===== src/rtl/sym_vn_lut_loader_if.sv =====
// ---------------------------------------------------------------------------
// sym_vn_lut_loader_if
//   Word stream carrying LUT entries into sym_vn_lut_loader.
//   A word moves across on a rising edge where lut_word_valid and
//   lut_word_ready are both high.
//
//   Signals:
//     lut_word_in     DATA_W  LUT entry for the loader's current address
//     lut_word_valid  1       lut_word_in holds a valid entry
//     lut_word_ready  1       loader accepts a word this cycle
//
//   Modports:
//     master  - the word source
//     slave   - the loader
// ---------------------------------------------------------------------------
interface sym_vn_lut_loader_if #(
    parameter int DATA_W = 3
);
    logic [DATA_W-1:0] lut_word_in;
    logic              lut_word_valid;
    logic              lut_word_ready;

    modport master (
        output lut_word_in,
        output lut_word_valid,
        input  lut_word_ready
    );

    modport slave (
        input  lut_word_in,
        input  lut_word_valid,
        output lut_word_ready
    );
endinterface


===== src/rtl/sym_vn_lut_loader.sv =====
// ---------------------------------------------------------------------------
// sym_vn_lut_loader
//   Write controller for the symmetric VN rank LUT. It takes a stream of
//   DEPTH entries and writes each one to both LUT replicas, so the two read
//   ports always see the same table. table_valid is raised once a complete
//   load has been written.
//
//   Optional build macro: SYM_VN_LUT_LOAD_CHECKSUM_EN
//     When defined, the loader sums the accepted words. It compares the sum
//     against chk_expected at the end of the load. A mismatch sets chk_err
//     and keeps table_valid low.
//
//   Ports:
//     write_clk        in   clock; all logic is on its rising edge
//     rstn             in   synchronous reset, active-low
//     load_start       in   pulse that begins a full table load
//     load_abort       in   cancels an in-progress load
//     word_bus         if   entry stream (slave side)
//     lut_in_bank0_replicate_0/1     out  write data, replicas 0/1
//     page_write_addr_replicate_0/1  out  write address, replicas 0/1
//     we               out  LUT write enable
//     busy             out  a load is in progress
//     load_done        out  one-cycle pulse when a load completes
//     table_valid      out  LUT holds a complete, consistent table
//     chk_expected     in   expected entry sum (checksum build only)
//     chk_err          out  checksum mismatch (checksum build only)
//
//   state | meaning
//   ------+--------------------------------------------------------------
//   IDLE  | waiting for load_start
//   LOAD  | accepting words; one register write per accepted word
//   FLUSH | last word's write is on the LUT port; finish on next edge
// ---------------------------------------------------------------------------
module sym_vn_lut_loader #(
    parameter int DEPTH  = 32,
    parameter int ADDR_W = 5,
    parameter int DATA_W = 3
) (
    input  logic                       write_clk,
    input  logic                       rstn,
    input  logic                       load_start,
    input  logic                       load_abort,
    sym_vn_lut_loader_if.slave         word_bus,
    output logic [DATA_W-1:0]          lut_in_bank0_replicate_0,
    output logic [ADDR_W-1:0]          page_write_addr_replicate_0,
    output logic [DATA_W-1:0]          lut_in_bank0_replicate_1,
    output logic [ADDR_W-1:0]          page_write_addr_replicate_1,
    output logic                       we,
    output logic                       busy,
    output logic                       load_done,
    output logic                       table_valid,
    input  logic [ADDR_W+DATA_W-1:0]   chk_expected,
    output logic                       chk_err
);

    typedef enum logic [1:0] {
        IDLE  = 2'd0,
        LOAD  = 2'd1,
        FLUSH = 2'd2
    } state_t;

    localparam logic [ADDR_W-1:0] LAST_ADDR = ADDR_W'(DEPTH - 1);

    state_t              state, state_n;
    logic [ADDR_W-1:0]   counter, counter_n;
    logic [DATA_W-1:0]   data_q, data_n;
    logic [ADDR_W-1:0]   addr_q, addr_n;
    logic                we_q, we_n;
    logic                busy_q, busy_n;
    logic                done_q, done_n;
    logic                tv_q, tv_n;
    logic                accept;
    logic                table_ok;

    assign word_bus.lut_word_ready = (state == LOAD);
    assign accept = word_bus.lut_word_valid && (state == LOAD);

`ifdef SYM_VN_LUT_LOAD_CHECKSUM_EN
    localparam int SUM_W = ADDR_W + DATA_W;

    logic [SUM_W-1:0] sum_q, sum_n;
    logic             chk_err_q, chk_err_n;

    assign table_ok = (sum_q == chk_expected);
    assign chk_err  = chk_err_q;

    always_comb begin
        sum_n     = sum_q;
        chk_err_n = chk_err_q;
        if (accept) begin
            sum_n = sum_q + SUM_W'(word_bus.lut_word_in);
        end
        // An abort during FLUSH is ignored, so the sum must survive it.
        if ((state == IDLE && load_start) || (load_abort && state != FLUSH)) begin
            sum_n = '0;
        end
        if (state == IDLE && load_start && !load_abort) begin
            chk_err_n = 1'b0;
        end
        if (state == FLUSH) begin
            chk_err_n = (sum_q != chk_expected);
        end
    end

    always_ff @(posedge write_clk) begin
        if (!rstn) begin
            sum_q     <= '0;
            chk_err_q <= 1'b0;
        end else begin
            sum_q     <= sum_n;
            chk_err_q <= chk_err_n;
        end
    end
`else
    logic unused_chk_expected;

    assign unused_chk_expected = ^chk_expected;
    assign table_ok = 1'b1;
    assign chk_err  = 1'b0;
`endif

    always_comb begin
        state_n   = state;
        counter_n = counter;
        data_n    = data_q;
        addr_n    = addr_q;
        we_n      = 1'b0;
        busy_n    = busy_q;
        done_n    = 1'b0;
        tv_n      = tv_q;

        // A word accepted on the same edge as an abort is still written.
        if (accept) begin
            we_n      = 1'b1;
            addr_n    = counter;
            data_n    = word_bus.lut_word_in;
            counter_n = counter + 1'b1;
        end

        case (state)
            IDLE: begin
                if (load_start && !load_abort) begin
                    state_n   = LOAD;
                    counter_n = '0;
                    busy_n    = 1'b1;
                    tv_n      = 1'b0;
                end
            end
            LOAD: begin
                if (load_abort) begin
                    state_n   = IDLE;
                    counter_n = '0;
                    busy_n    = 1'b0;
                end else if (accept && counter == LAST_ADDR) begin
                    state_n = FLUSH;
                end
            end
            FLUSH: begin
                state_n   = IDLE;
                counter_n = '0;
                busy_n    = 1'b0;
                done_n    = 1'b1;
                tv_n      = table_ok;
            end
            default: begin
                state_n   = IDLE;
                counter_n = '0;
                busy_n    = 1'b0;
            end
        endcase
    end

    always_ff @(posedge write_clk) begin
        if (!rstn) begin
            state   <= IDLE;
            counter <= '0;
            data_q  <= '0;
            addr_q  <= '0;
            we_q    <= 1'b0;
            busy_q  <= 1'b0;
            done_q  <= 1'b0;
            tv_q    <= 1'b0;
        end else begin
            state   <= state_n;
            counter <= counter_n;
            data_q  <= data_n;
            addr_q  <= addr_n;
            we_q    <= we_n;
            busy_q  <= busy_n;
            done_q  <= done_n;
            tv_q    <= tv_n;
        end
    end

    assign lut_in_bank0_replicate_0    = data_q;
    assign lut_in_bank0_replicate_1    = data_q;
    assign page_write_addr_replicate_0 = addr_q;
    assign page_write_addr_replicate_1 = addr_q;
    assign we          = we_q;
    assign busy        = busy_q;
    assign load_done   = done_q;
    assign table_valid = tv_q;

endmodule


===== src/flat_wrapper.sv =====
// flat-port wrapper written by rule: the top's interface ports become plain ports
module sym_vn_lut_loader_flat 
#(
    parameter int DEPTH  = 32,
    parameter int ADDR_W = 5,
    parameter int DATA_W = 3
)
  (write_clk, rstn, load_start, load_abort, lut_in_bank0_replicate_0, page_write_addr_replicate_0, lut_in_bank0_replicate_1, page_write_addr_replicate_1, we, busy, load_done, table_valid, chk_expected, chk_err, word_bus_lut_word_in, word_bus_lut_word_valid, word_bus_lut_word_ready);
  sym_vn_lut_loader_if #(.DATA_W(DATA_W)) word_bus_i ();
  input  logic write_clk;
  input  logic rstn;
  input  logic load_start;
  input  logic load_abort;
  output logic [DATA_W-1:0] lut_in_bank0_replicate_0;
  output logic [ADDR_W-1:0] page_write_addr_replicate_0;
  output logic [DATA_W-1:0] lut_in_bank0_replicate_1;
  output logic [ADDR_W-1:0] page_write_addr_replicate_1;
  output logic we;
  output logic busy;
  output logic load_done;
  output logic table_valid;
  input  logic [ADDR_W+DATA_W-1:0] chk_expected;
  output logic chk_err;
  input wire logic [$bits(word_bus_i.lut_word_in)-1:0] word_bus_lut_word_in;
  input wire logic [$bits(word_bus_i.lut_word_valid)-1:0] word_bus_lut_word_valid;
  output wire logic [$bits(word_bus_i.lut_word_ready)-1:0] word_bus_lut_word_ready;
  assign word_bus_i.lut_word_in = word_bus_lut_word_in;
  assign word_bus_i.lut_word_valid = word_bus_lut_word_valid;
  assign word_bus_lut_word_ready = word_bus_i.lut_word_ready;
  sym_vn_lut_loader #(.DEPTH(DEPTH), .ADDR_W(ADDR_W), .DATA_W(DATA_W)) u_core (.write_clk(write_clk), .rstn(rstn), .load_start(load_start), .load_abort(load_abort), .word_bus(word_bus_i), .lut_in_bank0_replicate_0(lut_in_bank0_replicate_0), .page_write_addr_replicate_0(page_write_addr_replicate_0), .lut_in_bank0_replicate_1(lut_in_bank0_replicate_1), .page_write_addr_replicate_1(page_write_addr_replicate_1), .we(we), .busy(busy), .load_done(load_done), .table_valid(table_valid), .chk_expected(chk_expected), .chk_err(chk_err));
endmodule

===== config.mk =====
export PLATFORM = ihp-sg13g2
export DESIGN_NAME = sym_vn_lut_loader_flat
export DESIGN_NICKNAME = d
export VERILOG_FILES = /design/src/rtl/sym_vn_lut_loader_if.sv /design/src/rtl/sym_vn_lut_loader.sv /design/src/flat_wrapper.sv
export SDC_FILE = /design/constraint.sdc
export NUM_CORES = 1
export LEC_CHECK = 0
export BUFFER_PORTS_ARGS = -buffer_cell sg13g2_buf_2
export CORE_AREA = 25 25 88 91
export DETAILED_ROUTE_END_ITERATION = 6
export DIE_AREA = 0 0 113 116
export GPL_TIMING_DRIVEN = 0
export PLACE_DENSITY_LB_ADDON = 0.05
export SETUP_SLACK_MARGIN = 0.2
export SYNTH_ARGS = -nofsm -noshare
export SYNTH_HDL_FRONTEND = slang
export SYNTH_SLANG_ARGS = --single-unit

===== constraint.sdc =====
create_clock -name write_clk -period 1.45 [get_ports write_clk]
set_input_delay 0.29 -clock write_clk [delete_from_list [all_inputs] [get_ports write_clk]]
set_output_delay 0.29 -clock write_clk [all_outputs]
set_load 0.02 [all_outputs]

===== ihp-sg13g2_excerpts/config.mk =====
# Excerpt of ihp-sg13g2/config.mk
# A value set with ?= is a default, which the design's own settings replace.
export DONT_USE_CELLS += \
sg13g2_lgcp_1 \
sg13g2_sighold \
sg13g2_slgcp_1 \
sg13g2_dfrbp_2
export IO_PLACER_V ?= Metal2
export IO_PLACER_H ?= Metal3
export MIN_ROUTING_LAYER    ?= Metal2
export MAX_ROUTING_LAYER    ?= Metal5

===== ihp-sg13g2_excerpts/tech.lef =====
# Excerpt of ihp-sg13g2/lef/sg13g2_tech.lef
LAYER Metal2
  TYPE ROUTING ;
  DIRECTION VERTICAL ;
  PITCH 0.48 ;
  WIDTH 0.20 ;
END Metal2
LAYER Metal3
  TYPE ROUTING ;
  DIRECTION HORIZONTAL ;
  PITCH 0.42 ;
  WIDTH 0.20 ;
END Metal3
LAYER Metal4
  TYPE ROUTING ;
  DIRECTION VERTICAL ;
  PITCH 0.48 ;
  WIDTH 0.20 ;
END Metal4
LAYER Metal5
  TYPE ROUTING ;
  DIRECTION HORIZONTAL ;
  PITCH 0.42 ;
  WIDTH 0.20 ;
END Metal5
# Excerpt of ihp-sg13g2/lef/sg13g2_stdcell.lef
SITE CoreSite
  CLASS CORE ;
  SIZE 0.48 BY 3.78 ;
END CoreSite

===== ihp-sg13g2_excerpts/setRC.tcl =====
# Excerpt of ihp-sg13g2/setRC.tcl
# kohm/um and pF/um, for estimates until the routed wires are extracted.
set_layer_rc -layer Metal2 -resistance 2.53519E-03 -capacitance 1.69121E-04
set_layer_rc -layer Metal3 -resistance 1.54329E-03 -capacitance 1.82832E-04
set_layer_rc -layer Metal4 -resistance 6.31424E-04 -capacitance 1.66454E-04
set_layer_rc -layer Metal5 -resistance 6.84051E-04 -capacitance 8.57431E-05
set_wire_rc -signal -resistance 2.07259E-03 -capacitance 1.73072E-04
set_wire_rc -clock -resistance 2.48603E-03 -capacitance 1.44812E-04

===== ihp-sg13g2_excerpts/cells.lib =====
/* An excerpt, not the whole library; the values are those that the flow read. Cells: for some kinds
   of gate, the type with the most total area after synthesis (run 1). Some cells of the worst setup
   path after layout (run 1) are included. Some of that path's arcs have their delay table, with
   only the index points near the path's slews and loads. Where several tables fit an arc's edges,
   the slowest sets its delay; tables that set no delay on this path are left out. Everything else
   is left out. */
/* ihp-sg13g2/lib/sg13g2_stdcell_typ_1p20V_25C.lib */
library (sg13g2_stdcell_typ_1p20V_25C) {
  delay_model : table_lookup;
  capacitive_load_unit (1,pf);
  leakage_power_unit : "1pW";
  time_unit : "1ns";
  voltage_unit : "1V";
  nom_temperature : 25;
  nom_voltage : 1.2;
  operating_conditions (sg13g2_stdcell_typ_1p20V_25C) {
    process : 1;
    temperature : 25;
    voltage : 1.2;
  }
  lu_table_template (TIMING_DELAY_7x7ds1) {
    variable_1 : input_net_transition;
    variable_2 : total_output_net_capacitance;
  }
  cell (sg13g2_a221oi_1) {
    area : 14.5152;
    cell_leakage_power : 157.856;
    pin (Y) {
      direction : "output";
      function : "!((A1*A2)+(B1*B2)+C1)";
      timing () {
        related_pin : "B2";
        timing_sense : negative_unate;
        timing_type : combinational;
        when : "(A1 * !A2 * B1 * !C1)";
        cell_rise (TIMING_DELAY_7x7ds1) {
          index_1 ("0.0186, 0.0966");
          index_2 ("0.001, 0.0234");
          values ( \
            "0.107336, 0.3069", \
            "0.136267, 0.33759" \
          );
        }
      }
    }
    pin (A1) {
      direction : "input";
      capacitance : 0.00296655;
    }
    pin (A2) {
      direction : "input";
      capacitance : 0.00300247;
    }
    pin (B1) {
      direction : "input";
      capacitance : 0.00292453;
    }
    pin (B2) {
      direction : "input";
      capacitance : 0.00302059;
    }
    pin (C1) {
      direction : "input";
      capacitance : 0.0028559;
    }
  }
  cell (sg13g2_and2_1) {
    area : 9.072;
    cell_leakage_power : 137.61;
    pin (X) {
      direction : "output";
      function : "(A*B)";
    }
    pin (A) {
      direction : "input";
      capacitance : 0.00254256;
    }
    pin (B) {
      direction : "input";
      capacitance : 0.00253612;
    }
  }
  cell (sg13g2_buf_1) {
    area : 7.2576;
    cell_leakage_power : 110.317;
    pin (X) {
      direction : "output";
      function : "A";
    }
    pin (A) {
      direction : "input";
      capacitance : 0.00226339;
    }
  }
  cell (sg13g2_buf_4) {
    area : 14.5152;
    pin (X) {
      direction : "output";
      function : "A";
      timing () {
        related_pin : "A";
        timing_sense : positive_unate;
        timing_type : combinational;
        cell_fall (TIMING_DELAY_7x7ds1) {
          index_1 ("0.0966, 0.174, 0.3294");
          index_2 ("0.001, 0.0936, 0.156");
          values ( \
            "0.0998451, 0.165055, 0.200625", \
            "0.124525, 0.191821, 0.227359", \
            "0.159644, 0.231784, 0.267445" \
          );
        }
      }
    }
    pin (A) {
      direction : "input";
      capacitance : 0.00370215;
    }
  }
  cell (sg13g2_dfrbpq_1) {
    area : 48.9888;
    cell_leakage_power : 510.516;
    pin (Q) {
      direction : "output";
      function : "IQ";
      timing () {
        related_pin : "CLK";
        timing_sense : non_unate;
        timing_type : rising_edge;
        cell_rise (TIMING_DELAY_7x7ds1) {
          index_1 ("0.0186, 0.0966, 0.174");
          index_2 ("0.001, 0.0234, 0.039");
          values ( \
            "0.156312, 0.221556, 0.264872", \
            "0.193883, 0.259702, 0.303134", \
            "0.219552, 0.28525, 0.328671" \
          );
        }
      }
    }
    pin (CLK) {
      direction : "input";
      capacitance : 0.00276968;
    }
    pin (D) {
      direction : "input";
      capacitance : 0.00141962;
    }
    pin (RESET_B) {
      direction : "input";
      capacitance : 0.00508666;
    }
    ff (IQ,IQN) {
      clear : "RESET_B'";
      clocked_on : "CLK";
      next_state : "D";
    }
  }
  cell (sg13g2_mux2_1) {
    area : 18.144;
    cell_leakage_power : 246.339;
    pin (X) {
      direction : "output";
      function : "(!S*A0)+(S*A1)";
    }
    pin (A0) {
      direction : "input";
      capacitance : 0.00278055;
    }
    pin (A1) {
      direction : "input";
      capacitance : 0.00288461;
    }
    pin (S) {
      direction : "input";
      capacitance : 0.00505031;
    }
  }
  cell (sg13g2_nand3b_1) {
    area : 12.7008;
    pin (Y) {
      direction : "output";
      function : "!(!A_N*B*C)";
      timing () {
        related_pin : "B";
        timing_sense : negative_unate;
        timing_type : combinational;
        cell_fall (TIMING_DELAY_7x7ds1) {
          index_1 ("0.0186, 0.0966, 0.174");
          index_2 ("0.001, 0.0234");
          values ( \
            "0.0562315, 0.19242", \
            "0.0810279, 0.225939", \
            "0.0980159, 0.25704" \
          );
        }
      }
    }
    pin (A_N) {
      direction : "input";
      capacitance : 0.00222256;
    }
    pin (B) {
      direction : "input";
      capacitance : 0.00297309;
    }
    pin (C) {
      direction : "input";
      capacitance : 0.00298984;
    }
  }
}

=== Yosys cells after proc, flatten, opt, wreduce, memory -nomap -nowiden ===
Cells that the tools add are included.

* Logic and storage cells: 39
* Input port bits: 16
* Register bits after elaboration: 19
* Output and inout port bits: 22

* Equality and inequality tests: 6
* Mux-type cells: 15
* Reduce and logical (&&, ||, !) cells: 9
* $add $sub $neg: 1

{| class="wikitable"
|+ Operators by type and width
! kind !! number
|-
| 5-bit 2-to-1 mux || 3
|-
| 5-bit one-hot mux with 2 select lines || 1
|-
| 2-bit 2-to-1 mux || 3
|-
| 2-bit AND reduction || 3
|-
| 5-bit by 1-bit adder with 5-bit output (second input constant) || 1
|-
| 5-bit equality test (second input constant) || 1
|-
| 1-bit 2-to-1 mux || 5
|-
| 1-bit one-hot mux with 2 select lines || 2
|-
| 2-bit one-hot mux with 2 select lines || 1
|-
| 1-bit logical AND || 3
|-
| 3-bit by 2-bit inequality test with 1-bit output (second input constant) || 1
|-
| 2-bit by 1-bit equality test with 1-bit output (second input constant) || 1
|-
| 2-bit equality test (second input constant) || 1
|-
| 2-bit zero test || 1
|-
| 2-bit by 1-bit inequality test with 1-bit output (second input constant) || 1
|-
| 2-bit inequality test (second input constant) || 1
|-
| 2-bit nonzero test || 1
|-
| 1-bit zero test || 1
|}

=== Longest topological paths before layout ===
Gate-level depths: netlist (run 1).

* Depth after elaboration: 6
* Gate-level depth with buffers: 4

=== Least setup slack after synthesis (run 1) ===
No wires, ideal clock.

* Path kind: input port to flip-flop
* Start point: input port word_bus_lut_word_valid
* End point: register u_core.counter[3]
* Path buffers: 1
* Stages: 4
* Setup slack: 0.529 ns
* Arrival time: 0.783 ns
* Cell sequence: nand3b_1 -> buf_4 -> or3_1 -> a221oi_1

* Longest elaborated chain between the ends: 4
* Elaborated cells on any way between the ends: 5

{| class="wikitable"
|+ Ends and longest elaborated chain
! element !! line !! source
|-
| start, declared || flat_wrapper.sv:25 || <nowiki>input wire logic [$bits(word_bus_i.lut_word_valid)-1:0] word_bus_lut_word_valid;</nowiki>
|-
| 1-bit logical AND (*) || sym_vn_lut_loader.sv:76 || <nowiki>assign accept = word_bus.lut_word_valid && (state == LOAD);</nowiki>
|-
| 5-bit 2-to-1 mux (*) || sym_vn_lut_loader.sv:133 || <nowiki>if (accept) begin</nowiki>
|-
| 5-bit 2-to-1 mux, on equally long branches || sym_vn_lut_loader.sv:150, sym_vn_lut_loader.sv:142 ||
|-
| 5-bit one-hot mux with 2 select lines (*) || sym_vn_lut_loader.sv:140 || <nowiki>case (state)</nowiki>
|-
| end signal, assigned || sym_vn_lut_loader.sv:185 || <nowiki>counter <= counter_n;</nowiki>
|-
| end, declared || sym_vn_lut_loader.sv:65 || <nowiki>logic [ADDR_W-1:0] counter, counter_n;</nowiki>
|}

Every way passes the cells marked *; elsewhere a longest branch is shown, timed or not.
A chain may end at the register's enable or synchronous reset.

=== Worst setup path in the final report (run 1) ===
* Start point: register u_core.state[0]
* End point: register u_core.counter[2]

* Longest elaborated chain between the ends: 5
* Elaborated cells on any way between the ends: 7

{| class="wikitable"
|+ Ends and longest elaborated chain
! element !! line !! source
|-
| start, declared || sym_vn_lut_loader.sv:64 || <nowiki>state_t state, state_n;</nowiki>
|-
| start signal, assigned || sym_vn_lut_loader.sv:184 || <nowiki>state <= state_n;</nowiki>
|-
| 2-bit by 1-bit equality test with 1-bit output || sym_vn_lut_loader.sv:76, sym_vn_lut_loader.sv:140 ||
|-
| 1-bit logical AND || sym_vn_lut_loader.sv:76 ||
|-
| 5-bit 2-to-1 mux || sym_vn_lut_loader.sv:133 ||
|-
| 5-bit 2-to-1 mux, on equally long branches || sym_vn_lut_loader.sv:150, sym_vn_lut_loader.sv:142 ||
|-
| 5-bit one-hot mux with 2 select lines (*) || sym_vn_lut_loader.sv:140 ||
|}

Marks and branches as above.

=== Cells and area after synthesis (run 1), for the excerpt's cell types ===
{| class="wikitable"
|+ Instances and area
! cell type !! number !! total area (um^2)
|-
| dfrbpq_1 || 19 || 930.8
|-
| mux2_1 || 7 || 127.0
|-
| a221oi_1 || 5 || 72.6
|-
| buf_1 || 9 || 65.3
|-
| and2_1 || 7 || 63.5
|-
| buf_4 || 1 || 14.5
|-
| nand3b_1 || 1 || 12.7
|-
| types not in the excerpt (16) || 42 || 370.1
|-
| total || 91 || 1,656.5
|}

=== Worst setup path after layout (run 1), arc by arc ===
Extracted parasitics: loads include the wires, and delays are computed at the effective capacitance, not at the whole load.

* Path kind: flip-flop to flip-flop
* Launch clock arrival: 0.1913 ns

{| class="wikitable"
|+ Arcs
! cell type !! timing arc !! edges !! input wire delay (ns) !! input slew (ns) !! load capacitance (pF) !! cell delay (ns) !! arrival at the output (ns)
|-
| dfrbpq_1 || CLK to Q || rise to rise || 0.0000 || 0.0567 || 0.0250 || 0.2442 || 0.4355
|-
| nand3b_1 || B to Y || rise to fall || 0.0003 || 0.1073 || 0.0120 || 0.1557 || 0.5915
|-
| buf_4 || A to X || fall to fall || 0.0001 || 0.1272 || 0.0177 || 0.1214 || 0.7131
|-
| buf_1 || A to X || fall to fall || 0.0002 || 0.0316 || 0.0452 || 0.1621 || 0.8754
|-
| or3_1 || B to X || fall to fall || 0.0002 || 0.1443 || 0.0039 || 0.1791 || 1.0547
|-
| a221oi_1 || B2 to Y || fall to rise || 0.0000 || 0.0376 || 0.0027 || 0.1293 || 1.1841
|}

* Arrival time: 1.1841 ns
* Required time: 1.5057 ns
* Setup slack: 0.3217 ns

==> flow_summary_export.csv, run 1 <==
group,metric,value,unit
logic_synthesis,synth.top_cell.area_share,56.19,%
logic_synthesis,syn_avg_cell_area,18.20,um^2
worst_setup_path,slowest_stage,"dfrbpq_1",
sta,drv_fanout,0,
clock_network,cts_hold_buf,0,
pwr,combPwrFrac,5.4,%
grt,antenna_found_initial,0,
sta,fin_skew,0.003825,ns
worst_setup_path,slowest_delay,0.24,ns
clock_network,cts_tree,"built",
pwr,p_leak,125.6,nW
clock_network,cts_buffers,5,
grt,grt_pass1_wl,4737,um
finish,layout_commonest_cell,"buf_2",
floorplanning,fp.dieArea,0.01311,mm^2
drt,vias_per_cell,4.876,
worst_setup_path,startpoint_type,"register",
clock_network,cts_max_level,2,
outcome,outcome,"finished clean",
logic_synthesis,yosysSeqAreaShare,56.19,%
sta,fin_tns_setup,0,ns
pwr,internal_power,0.0008030,W
placement,dp_hpwl,2475,um
grt,grt_usage,3.476,%
worst_setup_path,crit_family,"simple AND/OR/NAND/NOR gates",
floorplanning,rows,17,
worst_hold_path,hold_depth,2,
drt,firstDrtPassIters,4,
drt,drtAntennaViolNets,0,
grt,grt_pass1_vias,725,
worst_hold_path,hp-class,"in -> reg",
drt,routed_wirelength,3096,um
finish,diodes,0,
worst_setup_path,worstSetupPathType,"reg -> reg",
placement,placed_cells,139,
sta,period_minus_slack,1.128,ns
clock_network,clkSinkCount,19,
worst_setup_path,cp.required,1.51,ns
floorplanning,die_w,113,um
placement,port_buffers,27,
logic_synthesis,ys_ff_latch,19,
pwr,p_seq_share,75.5,%
floorplanning,fp.dieH,116,um
drt,drt_iter0_drc,33,
sta,relSlewSlack,90.29,%
grt,overflow,0,
sta,setup_violations,0,
worst_setup_path,cp_max_fo,8,
worst_setup_path,cp_num_cells,5,
clock_network,clock_path_buffers,2,
clock_network,clk_latency,0.19,ns
sta,hold_violations,0,
drt,drc,0,
pwr,p_sw,0.0001444,W
worst_setup_path,ff2ff_path_depth,5,
logic_synthesis,yosys_most_used_dff,"dfrbpq_1",
clock_network,cts_setup_buffers,0,
logic_synthesis,netlist_area,0.001657,mm^2
placement,gp_congestion,0.4952,
drt,wl_metal2,1707,um
clock_network,cts_root_buf,"buf_2",
drt,dr_wl_metal3,1371,um
grt,grt_max_degree,9,
job,maxCapViolations,0,
floorplanning,well_tap_count,0,
drt,routedWlPerCell,21.35,um
pwr,p_per_area,450.2,mW/mm^2
pwr,vdd_drop_max,0.003780,V
clock_network,clkTransAtPathRegs,0.06,ns
logic_synthesis,synthesis.instances,91,
finish,final_cells,145,
drt,routed-wl-metal4,17,um
placement,pre_cts_slack,0.2218,ns
worst_setup_path,cp.arrival,1.18,ns
floorplanning,io_pins,38,
logic_synthesis,ys_types,23,
logic_synthesis,synth_area_leaders,"dfrbpq_1, mux2_1, a221oi_1, buf_1, or3_1",
logic_synthesis,synth.largest_area_cell,"dfrbpq_1",
sta,finalCritPeriodShare,77.82,%
floorplanning,initial_core_util,41.31,%
floorplanning,core,0.004010,mm^2
sta,max_freq,886.3,MHz
logic_synthesis,yosysWarnings,1,
worst_setup_path,cp_num_buf_inv,2,
sta,rsz0062_at_grt,"false",
finish,drive_gt1_share,24.14,%
clock_network,cts.repair.resized,0,
pwr,p_sw_share,15.24,%
sta,setup_slack,0.3217,ns
worst_setup_path,path_cells,"nand3b_1 -> buf_4 -> buf_1 -> or3_1 -> a221oi_1",
finish,mostFrequentLayoutCells,"buf_2, dfrbpq_1, tiehi",
worst_setup_path,end_kind,"register",
finish,synthToLayoutAreaGrowth,27.05,%
drt,vias,707,
finish,nets,162,
pwr,clock_power_share,19.1,%
sta,worstMarginPinSlew,0.2436,ns
sta,drv_slew,0,
==> cells in the mapped netlist, drive strengths merged (3+ instances only) <==
| cell | instances |
|---|---|
| nand2b | 4 |
| o21ai | 5 |
| nand2 | 5 |
| dfrbpq | 19 |
| or3 | 5 |
| nor2 | 6 |
| and2 | 7 |
| buf | 12 |
| a21oi | 3 |
| inv | 4 |
| a221oi | 5 |
| mux2 | 7 |
==> sequential cells by signal, summed over array words and instances, names as in the netlist <==
| register | count |
|---|---|
| u_core.busy | 1 |
| u_core.counter | 5 |
| u_core.state | 2 |
| u_core.table_valid | 1 |
| u_core.load_done | 1 |
| u_core.page_write_addr_replicate_0 | 5 |
| u_core.we | 1 |
| u_core.lut_in_bank0_replicate_0 | 3 |
==> kinds of logic (layout without fill, tap and decap cells) <==
group           count (synthesis)  count (layout)  share of synthesized area [%]
compound gates                 14              14                          9.417
other cells                     2              20                         0.8763
flops                          19              19                          56.19
buf+inv                        16              52                          7.229
simple gates                   33              33                          18.62
mux                             7               7                          7.667
==> path summary, 6_finish.rpt <==
check / slack, ns / endpoint / startpoint
min reg2reg: 0.31 / u_core.busy / u_core.busy
max: 0.32 / u_core.counter[2] / u_core.state[0]
max reg2reg: 0.32 / u_core.counter[2] / u_core.state[0]
min: 0.26 / u_core.page_write_addr_replicate_0[4] / rstn
==> worst register-to-register path: cells and delay by family, from the launching register on <==
kind	cells	stage delay (ns)
AOI/OAI and AO/OA	1	0.13
buffers and inverters	2	0.28
DFF	1	0.24
and+or+nand+nor	2	0.34
==> area by class of cell <==
cell class / count / area, um^2
sequential: 19 / 930.8
timing repair buffer: 30 / 266.7
clock inverter: 1 / 5.443
buffer: 12 / 97.98
inverter: 4 / 21.77
tie: 20 / 145.2
fill: 242 / 1905
multi-input combinational: 54 / 591.5
clock buffer: 5 / 45.36
==> per-layer routing <==
metal	vias up	global-route usage [%]	part of all wire (%)
Metal1	405	-	-
Metal2	298	8.650	55
Metal3	4	5.543	44
Metal4	0	0	0.55
Metal5	-	0	0
==> per-stage QoR <==
step	instance area [um^2]	hold slack [ns]	utilization [%]	total power, W
floorplan	1787	0.2785	-	0.0007586
global placement	2032	0.2949	50.68	0.0007765
detailed placement	2054	0.2979	51.22	0.0007783
CTS	2105	0.2587	52.49	0.0009568
global route	2105	0.2389	52.49	0.0009908
finish	2105	0.2612	52.49	0.0009475
==> power groups by stage <==
stage,sequential [W],clock [W],combinational [W]
after floorplan,0.000729,0,0.0000299
after global placement,0.000727,0,0.0000499
after detailed placement,0.000727,0,0.0000514
after CTS,0.000714,0.000191,0.0000516
after global routing,0.000713,0.000220,0.0000581
final,0.000715,0.000181,0.0000514
(Power assumes the default switching activity.)
==> inputs of run 2 (changes only) <==
--- a/config.mk
+++ b/config.mk
@@ -5,6 +5,7 @@
 export SDC_FILE = /design/constraint.sdc
 export NUM_CORES = 1
 export LEC_CHECK = 0
+export ABC_AREA = 1
 export BUFFER_PORTS_ARGS = -buffer_cell sg13g2_buf_2
 export CORE_AREA = 25 25 88 91
 export DETAILED_ROUTE_END_ITERATION = 6
==> constraint.sdc (replaced) <==
create_clock -name write_clk -period 1.2 [get_ports write_clk]
set_input_delay 0.24 -clock write_clk [delete_from_list [all_inputs] [get_ports write_clk]]
set_output_delay 0.24 -clock write_clk [all_outputs]
set_load 0.02 [all_outputs]
==> flow_summary_export.csv, run 2 <==
group,metric,value,unit
clock_network,clkSinkCount,19,
sta,relSlewSlack,92.43,%
placement,postPlaceCellArea,0.001952,mm^2
logic_synthesis,synth.area.mux_share,0,%
worst_setup_path,worstReg2RegEnd,"u_core.counter[4]",
pwr,vdd_drop_max,0.003336,V
drt,drc,0,
drt,routed-wl-metal4,42,um
floorplanning,well_tap_count,0,
drt,drtAntennaViolNets,0,
drt,routed_wirelength,3220,um
floorplanning,io_pins,38,
grt,grt_pass1_wl,4996,um
clock_network,cts_buffers,5,
logic_synthesis,synthSimpleGateAreaFrac,18.28,%
clock_network,clk_latency,0.19,ns
logic_synthesis,post-synth-top-count-cell,"dfrbpq_1",
placement,pre_cts_slack,0.07437,ns
placement,port_buffers,27,
floorplanning,rows,17,
worst_setup_path,cp.arrival,1.09,ns
logic_synthesis,yosysWarnings,1,
logic_synthesis,synthesis.instances,100,
drt,dr_wl_metal3,1420,um
worst_setup_path,r2r-start,"u_core.state[1]",
sta,drv_slew,0,
sta,drv_fanout,0,
floorplanning,fp.dieH,116,um
drt,routedWlPerCell,19.17,um
logic_synthesis,synth_xor_xnor_area_share,0,%
pwr,combPwrFrac,9.2,%
finish,multi_input_area,529.8,um^2
pwr,clock_power_share,18.6,%
pwr,p_leak,119.8,nW
pwr,p_seq_share,72.2,%
clock_network,cts_root_buf,"buf_2",
worst_setup_path,slowest_delay,0.22,ns
floorplanning,die_w,113,um
grt,antenna_found_initial,0,
worst_setup_path,cp.required,1.29,ns
finish,diodes,0,
finish,layout_commonest_cell,"buf_2",
sta,setup_violations,0,
sta,period_minus_slack,1.003,ns
pwr,p_sw_share,17.77,%
drt,firstDrtPassIters,4,
finish,mostFrequentLayoutCells,"buf_2, buf_1, tiehi",
logic_synthesis,synth_commonest_cells,"dfrbpq_1, inv_1, nor2_1",
sta,rsz0062_at_grt,"true",
drt,drt_iter0_drc,48,
worst_setup_path,end_kind,"register",
drt,vias,778,
drt,vias_per_cell,4.631,
finish,regArea,934.4,um^2
clock_network,cts_max_level,2,
sta,holdWs,0.2273,ns
pwr,p_per_area,551.6,mW/mm^2
worst_setup_path,ff2ff_path_depth,7,
finish,fin_area,0.002212,mm^2
worst_setup_path,worstSetupPathType,"reg -> reg",
worst_hold_path,hold_depth,3,
logic_synthesis,syn_avg_cell_area,15.59,um^2
grt,grt_usage,3.515,%
sta,worstMarginPinSlew,0.1897,ns
grt,grt_pass1_vias,783,
finish,synthToLayoutAreaGrowth,41.91,%
clock_network,clock_path_buffers,2,
finish,fillers,244,
logic_synthesis,synth_area_leaders,"dfrbpq_1, a21oi_1, nor2_1, inv_1, buf_1",
logic_synthesis,netlist_area,0.001559,mm^2
sta,fin_skew,0.004945,ns
finish,nets,185,
sta,max_freq,997.4,MHz
floorplanning,fp.dieArea,0.01311,mm^2
finish,drive_gt1_share,35.12,%
sta,finalCritPeriodShare,83.55,%
logic_synthesis,synth_compound_area_share,10.71,%
worst_hold_path,hp-class,"in -> reg",
worst_setup_path,path_cells,"inv_2 -> nand3_1 -> nor3_2 -> nand4_1 -> buf_2 -> nand2b_1 -> nor2_2",
logic_synthesis,ys_ff_latch,19,
worst_setup_path,startpoint_type,"register",
pwr,total_power,0.001220,W
worst_setup_path,cp_num_buf_inv,2,
logic_synthesis,synth_comb_area_leader,"simple AND/OR/NAND/NOR gates",
sta,hold_violations,0,
logic_synthesis,yosys_most_used_dff,"dfrbpq_1",
pwr,internal_power,0.001003,W
worst_setup_path,crit_family,"simple AND/OR/NAND/NOR gates",
logic_synthesis,synth.top_cell.area_share,59.72,%
worst_setup_path,slowest_stage,"dfrbpq_2",
sta,fin_tns_setup,0,ns
drt,wl_metal2,1757,um
logic_synthesis,yosysSeqAreaShare,59.72,%
grt,grt_max_degree,9,
worst_setup_path,cp_max_fo,4,
job,maxCapViolations,0,
drt,highest_layer,"Metal4",
worst_hold_path,worstHoldStart,"rstn",
grt,overflow,0,
logic_synthesis,synth.largest_area_cell,"dfrbpq_1",
pwr,p_sw,0.0002169,W
worst_hold_path,min_to,"u_core.lut_in_bank0_replicate_0[2]",
floorplanning,core,0.004010,mm^2
placement,gp_congestion,0.5253,
logic_synthesis,ys_types,15,
outcome,outcome,"finished clean",
clock_network,cts_tree,"built",
clock_network,clkTransAtPathRegs,0.06,ns
sta,setup_slack,0.1974,ns
worst_setup_path,rrSetupSlack,0.20,ns
placement,dp_hpwl,2441,um
worst_setup_path,cp_num_cells,7,
floorplanning,initial_core_util,38.87,%
-- run 2: worst max path at each step --
| stage | from | end | slack [ns] |
|---|---|---|---|
| final | u_core.state[1] | u_core.counter[4] | 0.20 |
| after global routing | u_core.state[1] | u_core.counter[4] | 0.1 |
| after CTS | u_core.state[1] | u_core.state[0] | 0.20 |
| after detailed placement | word_bus_lut_word_valid | u_core.state[0] | 0.07 |
| after global placement | word_bus_lut_word_valid | u_core.state[0] | 0.08 |
| after floorplan | u_core.state[0] | u_core.counter[4] | 0.28 |
-- run 2: cells by family after synthesis --
group | count (synthesis)
other | 2
AND/OR/NAND/NOR | 35
flip-flops | 19
AO/OA/AOI/OAI | 18
buffers and inverters | 26
-- run 2: tightest hold or removal path, stage by stage --
cell     delay [ns]
buf_1          0.07
o21ai_1        0.04
a21oi_1        0.03
-- run 2: stage by stage --
step,std cells,util (%)
final,168,55.16
after global routing,168,55.16
after global placement,145,48.33
after floorplan,118,-
after detailed placement,147,48.69
after CTS,163,52.13
-- run 2: area by class of cell --
cell class                      count  share of cell area (%)
Buffer                             11                   3.610
Clock buffer                        5                   2.051
Clock inverter                      1                  0.2461
Inverter                           15                   4.020
Multi-Input combinational cell     53                   23.95
Sequential cell                    19                   42.25
Tie cell                           20                   6.563
Timing Repair Buffer               44                   17.31
-- run 2: metal layers --
| metal | up-vias | global-route usage, % |
|---|---|---|
| Metal5 | - | 0 |
| Metal4 | 0 | 0 |
| Metal3 | 12 | 5.907 |
| Metal2 | 326 | 8.368 |
| Metal1 | 440 | - |
-- run 2: power by group through the flow --
stage | Combinational, W | Clock (W) | Sequential (W)
2_1_floorplan | 0.0000513 | 0 | 0.000902
3_3_place_gp | 0.0000963 | 0 | 0.000894
3_5_place_dp | 0.0000980 | 0 | 0.000894
4_1_cts | 0.000105 | 0.000237 | 0.000879
5_1_grt | 0.000127 | 0.000267 | 0.000879
6_report | 0.000113 | 0.000227 | 0.000880
-- run 2: repair_timing --
item                                    in CTS  in global routing
setup buffers                               10                  5
endpoints found under the setup margin      12                 14
cloned                                       0                  0
hold buffers                                 0                  0
hold endpoints to repair                     0                  0
gates resized for setup                      4                 21
pin swaps                                    2                  9
==> inputs of run 3 (changes only) <==
==> constraint.sdc (replaced) <==
create_clock -name write_clk -period 1.03 [get_ports write_clk]
set_input_delay 0.206 -clock write_clk [delete_from_list [all_inputs] [get_ports write_clk]]
set_output_delay 0.206 -clock write_clk [all_outputs]
set_load 0.02 [all_outputs]
==> flow_summary_export.csv, run 3 (synthesized netlist as in run 2, its figures left out) <==
group,metric,value,unit
outcome,outcome,"finished clean",
pwr,clock_power_share,19.7,%
job,maxCapViolations,0,
sta,finalCritPeriodShare,94.49,%
clock_network,clkSinkCount,19,
worst_setup_path,end_kind,"register",
sta,relSlewSlack,92.61,%
finish,mostFrequentLayoutCells,"buf_2, buf_1, tiehi",
finish,diodes,0,
floorplanning,die_w,113,um
finish,final_core_util,59.37,%
clock_network,cts_root_buf,"buf_2",
grt,overflow,0,
sta,setup_violations,0,
grt,grt_pass1_vias,802,
pwr,vdd_drop_max,0.003770,V
drt,vias_per_cell,4.429,
sta,drv_fanout,0,
floorplanning,rows,17,
pwr,p_leak,115.1,nW
clock_network,clkTransAtPathRegs,0.06,ns
placement,gp_congestion,0.5085,
drt,dr_wl_metal3,1367,um
drt,drc,0,
drt,routed_wirelength,3338,um
pwr,p_seq_share,69.9,%
drt,drtAntennaViolNets,0,
grt,grt_usage,3.616,%
sta,setup_slack,0.05672,ns
pwr,p_sw,0.0002619,W
floorplanning,fp.dieArea,0.01311,mm^2
pwr,combPwrFrac,10.4,%
worst_setup_path,worstReg2RegEnd,"u_core.lut_in_bank0_replicate_0[0]",
finish,fin_area,0.002380,mm^2
worst_setup_path,r2r-start,"u_core.state[1]",
floorplanning,well_tap_count,0,
worst_setup_path,startpoint_type,"register",
sta,period_minus_slack,0.9733,ns
placement,dp_hpwl,2430,um
pwr,p_sw_share,17.82,%
worst_hold_path,min_to,"u_core.page_write_addr_replicate_0[4]",
finish,nets,190,
worst_setup_path,worstSetupPathType,"reg -> reg",
worst_setup_path,slowest_delay,0.21,ns
drt,wl_metal2,1935,um
placement,port_buffers,27,
finish,fillers,225,
finish,drive_gt1_share,41.71,%
grt,antenna_found_initial,0,
sta,max_freq,1027,MHz
drt,vias,775,
worst_setup_path,slowest_stage,"dfrbpq_2",
worst_setup_path,rrSetupSlack,0.06,ns
drt,routed-wl-metal4,34,um
clock_network,clock_path_buffers,2,
clock_network,cts_hold_buf,0,
clock_network,cts_buffers,5,
worst_setup_path,path_cells,"inv_2 -> nand3_1 -> buf_1 -> buf_2 -> buf_8 -> buf_16 -> o21ai_1 -> a21oi_1",
sta,drv_slew,0,
clock_network,cts_tree,"built",
worst_hold_path,worstHoldStart,"rstn",
grt,grt_max_degree,9,
clock_network,cts_max_level,2,
floorplanning,fp.dieH,116,um
sta,fin_tns_setup,0,ns
placement,postPlaceCellArea,0.001981,mm^2
pwr,total_power,0.001470,W
drt,routedWlPerCell,19.07,um
floorplanning,initial_core_util,38.87,%
finish,synthToLayoutAreaGrowth,52.74,%
drt,drt_iter0_drc,54,
floorplanning,core,0.004010,mm^2
grt,grt_pass1_wl,5018,um
sta,worstMarginPinSlew,0.1854,ns
worst_setup_path,ff2ff_path_depth,8,
worst_hold_path,hold_depth,3,
sta,fin_skew,0.01221,ns
drt,firstDrtPassIters,4,
clock_network,clk_latency,0.20,ns
worst_setup_path,cp_max_fo,8,
worst_setup_path,cp.required,1.10,ns
worst_setup_path,cp.arrival,1.04,ns
floorplanning,io_pins,38,
placement,pre_cts_slack,-0.05142,ns
worst_hold_path,hp-class,"in -> reg",
sta,rsz0062_at_grt,"true",
pwr,p_per_area,617.7,mW/mm^2
finish,layout_commonest_cell,"buf_2",
sta,hold_violations,0,
pwr,internal_power,0.001208,W
==> run 3: changes by cell type in the layout (fill, tap and decap cells not counted), sizes merged <==
cell | before | now
buf | 60 | 67
==> run 3: layout make-up <==
type	instances	area (um^2)	share of cell area, %
Sequential cell	19	941.7	39.56
Clock inverter	1	5.443	0.2287
Buffer	11	96.16	4.040
Timing Repair Buffer	49	491.7	20.66
Inverter	15	97.98	4.116
Clock buffer	7	59.88	2.515
Tie cell	20	145.2	6.098
Multi-Input combinational cell	53	542.5	22.79
==> run 3: routing by layer <==
| layer | track usage [%] | part of all wire, % | vias up |
|---|---|---|---|
| Metal1 | - | - | 453 |
| Metal2 | 9.740 | 58 | 316 |
| Metal3 | 5.179 | 41 | 6 |
| Metal4 | 0 | 1.0 | 0 |
| Metal5 | 0 | 0 | - |
==> run 3: what timing repair did <==
action                                  in CTS  in global routing
endpoints found under the setup margin      16                 24
setup buffers                               11                  9
resized for setup                            9                 28
pin swaps                                    5                 15
==> run 3: worst max path at each step <==
stage / from / cells past startpoint / to / slack [ns]
after global routing: u_core.state[1] / 8 / u_core.counter[4] / -0.04
after floorplan: u_core.state[0] / 7 / u_core.counter[4] / 0.15
after CTS: u_core.state[1] / 7 / u_core.counter[3] / 0.08
after global placement: word_bus_lut_word_valid / 6 / u_core.state[0] / -0.03
after detailed placement: word_bus_lut_word_valid / 7 / u_core.counter[3] / -0.05
final: u_core.state[1] / 8 / u_core.lut_in_bank0_replicate_0[0] / 0.06
==> run 3: metrics by stage <==
stage	hold slack (ns)	std cells
after floorplan	0.2892	118
after global placement	0.2823	145
after detailed placement	0.2868	147
after CTS	0.1691	166
after global routing	0.1682	175
final	0.1819	175
==> run 3: worst max-delay path: cells and delay by family, from the launching register on <==
kind                   cells  cell delay (ns)
flip-flops                 1             0.21
AO/OA/AOI/OAI              2             0.14
buffers and inverters      5             0.37
AND/OR/NAND/NOR            1             0.13
==> run 3: power by group through the flow <==
stage	sequential, W	clock, W	combinational [W]
after floorplan	0.00105	0	0.0000621
after global routing	0.00102	0.000348	0.000170
after CTS	0.00102	0.000305	0.000136
final	0.00103	0.000289	0.000154
after global placement	0.00104	0	0.000114
after detailed placement	0.00104	0	0.000116
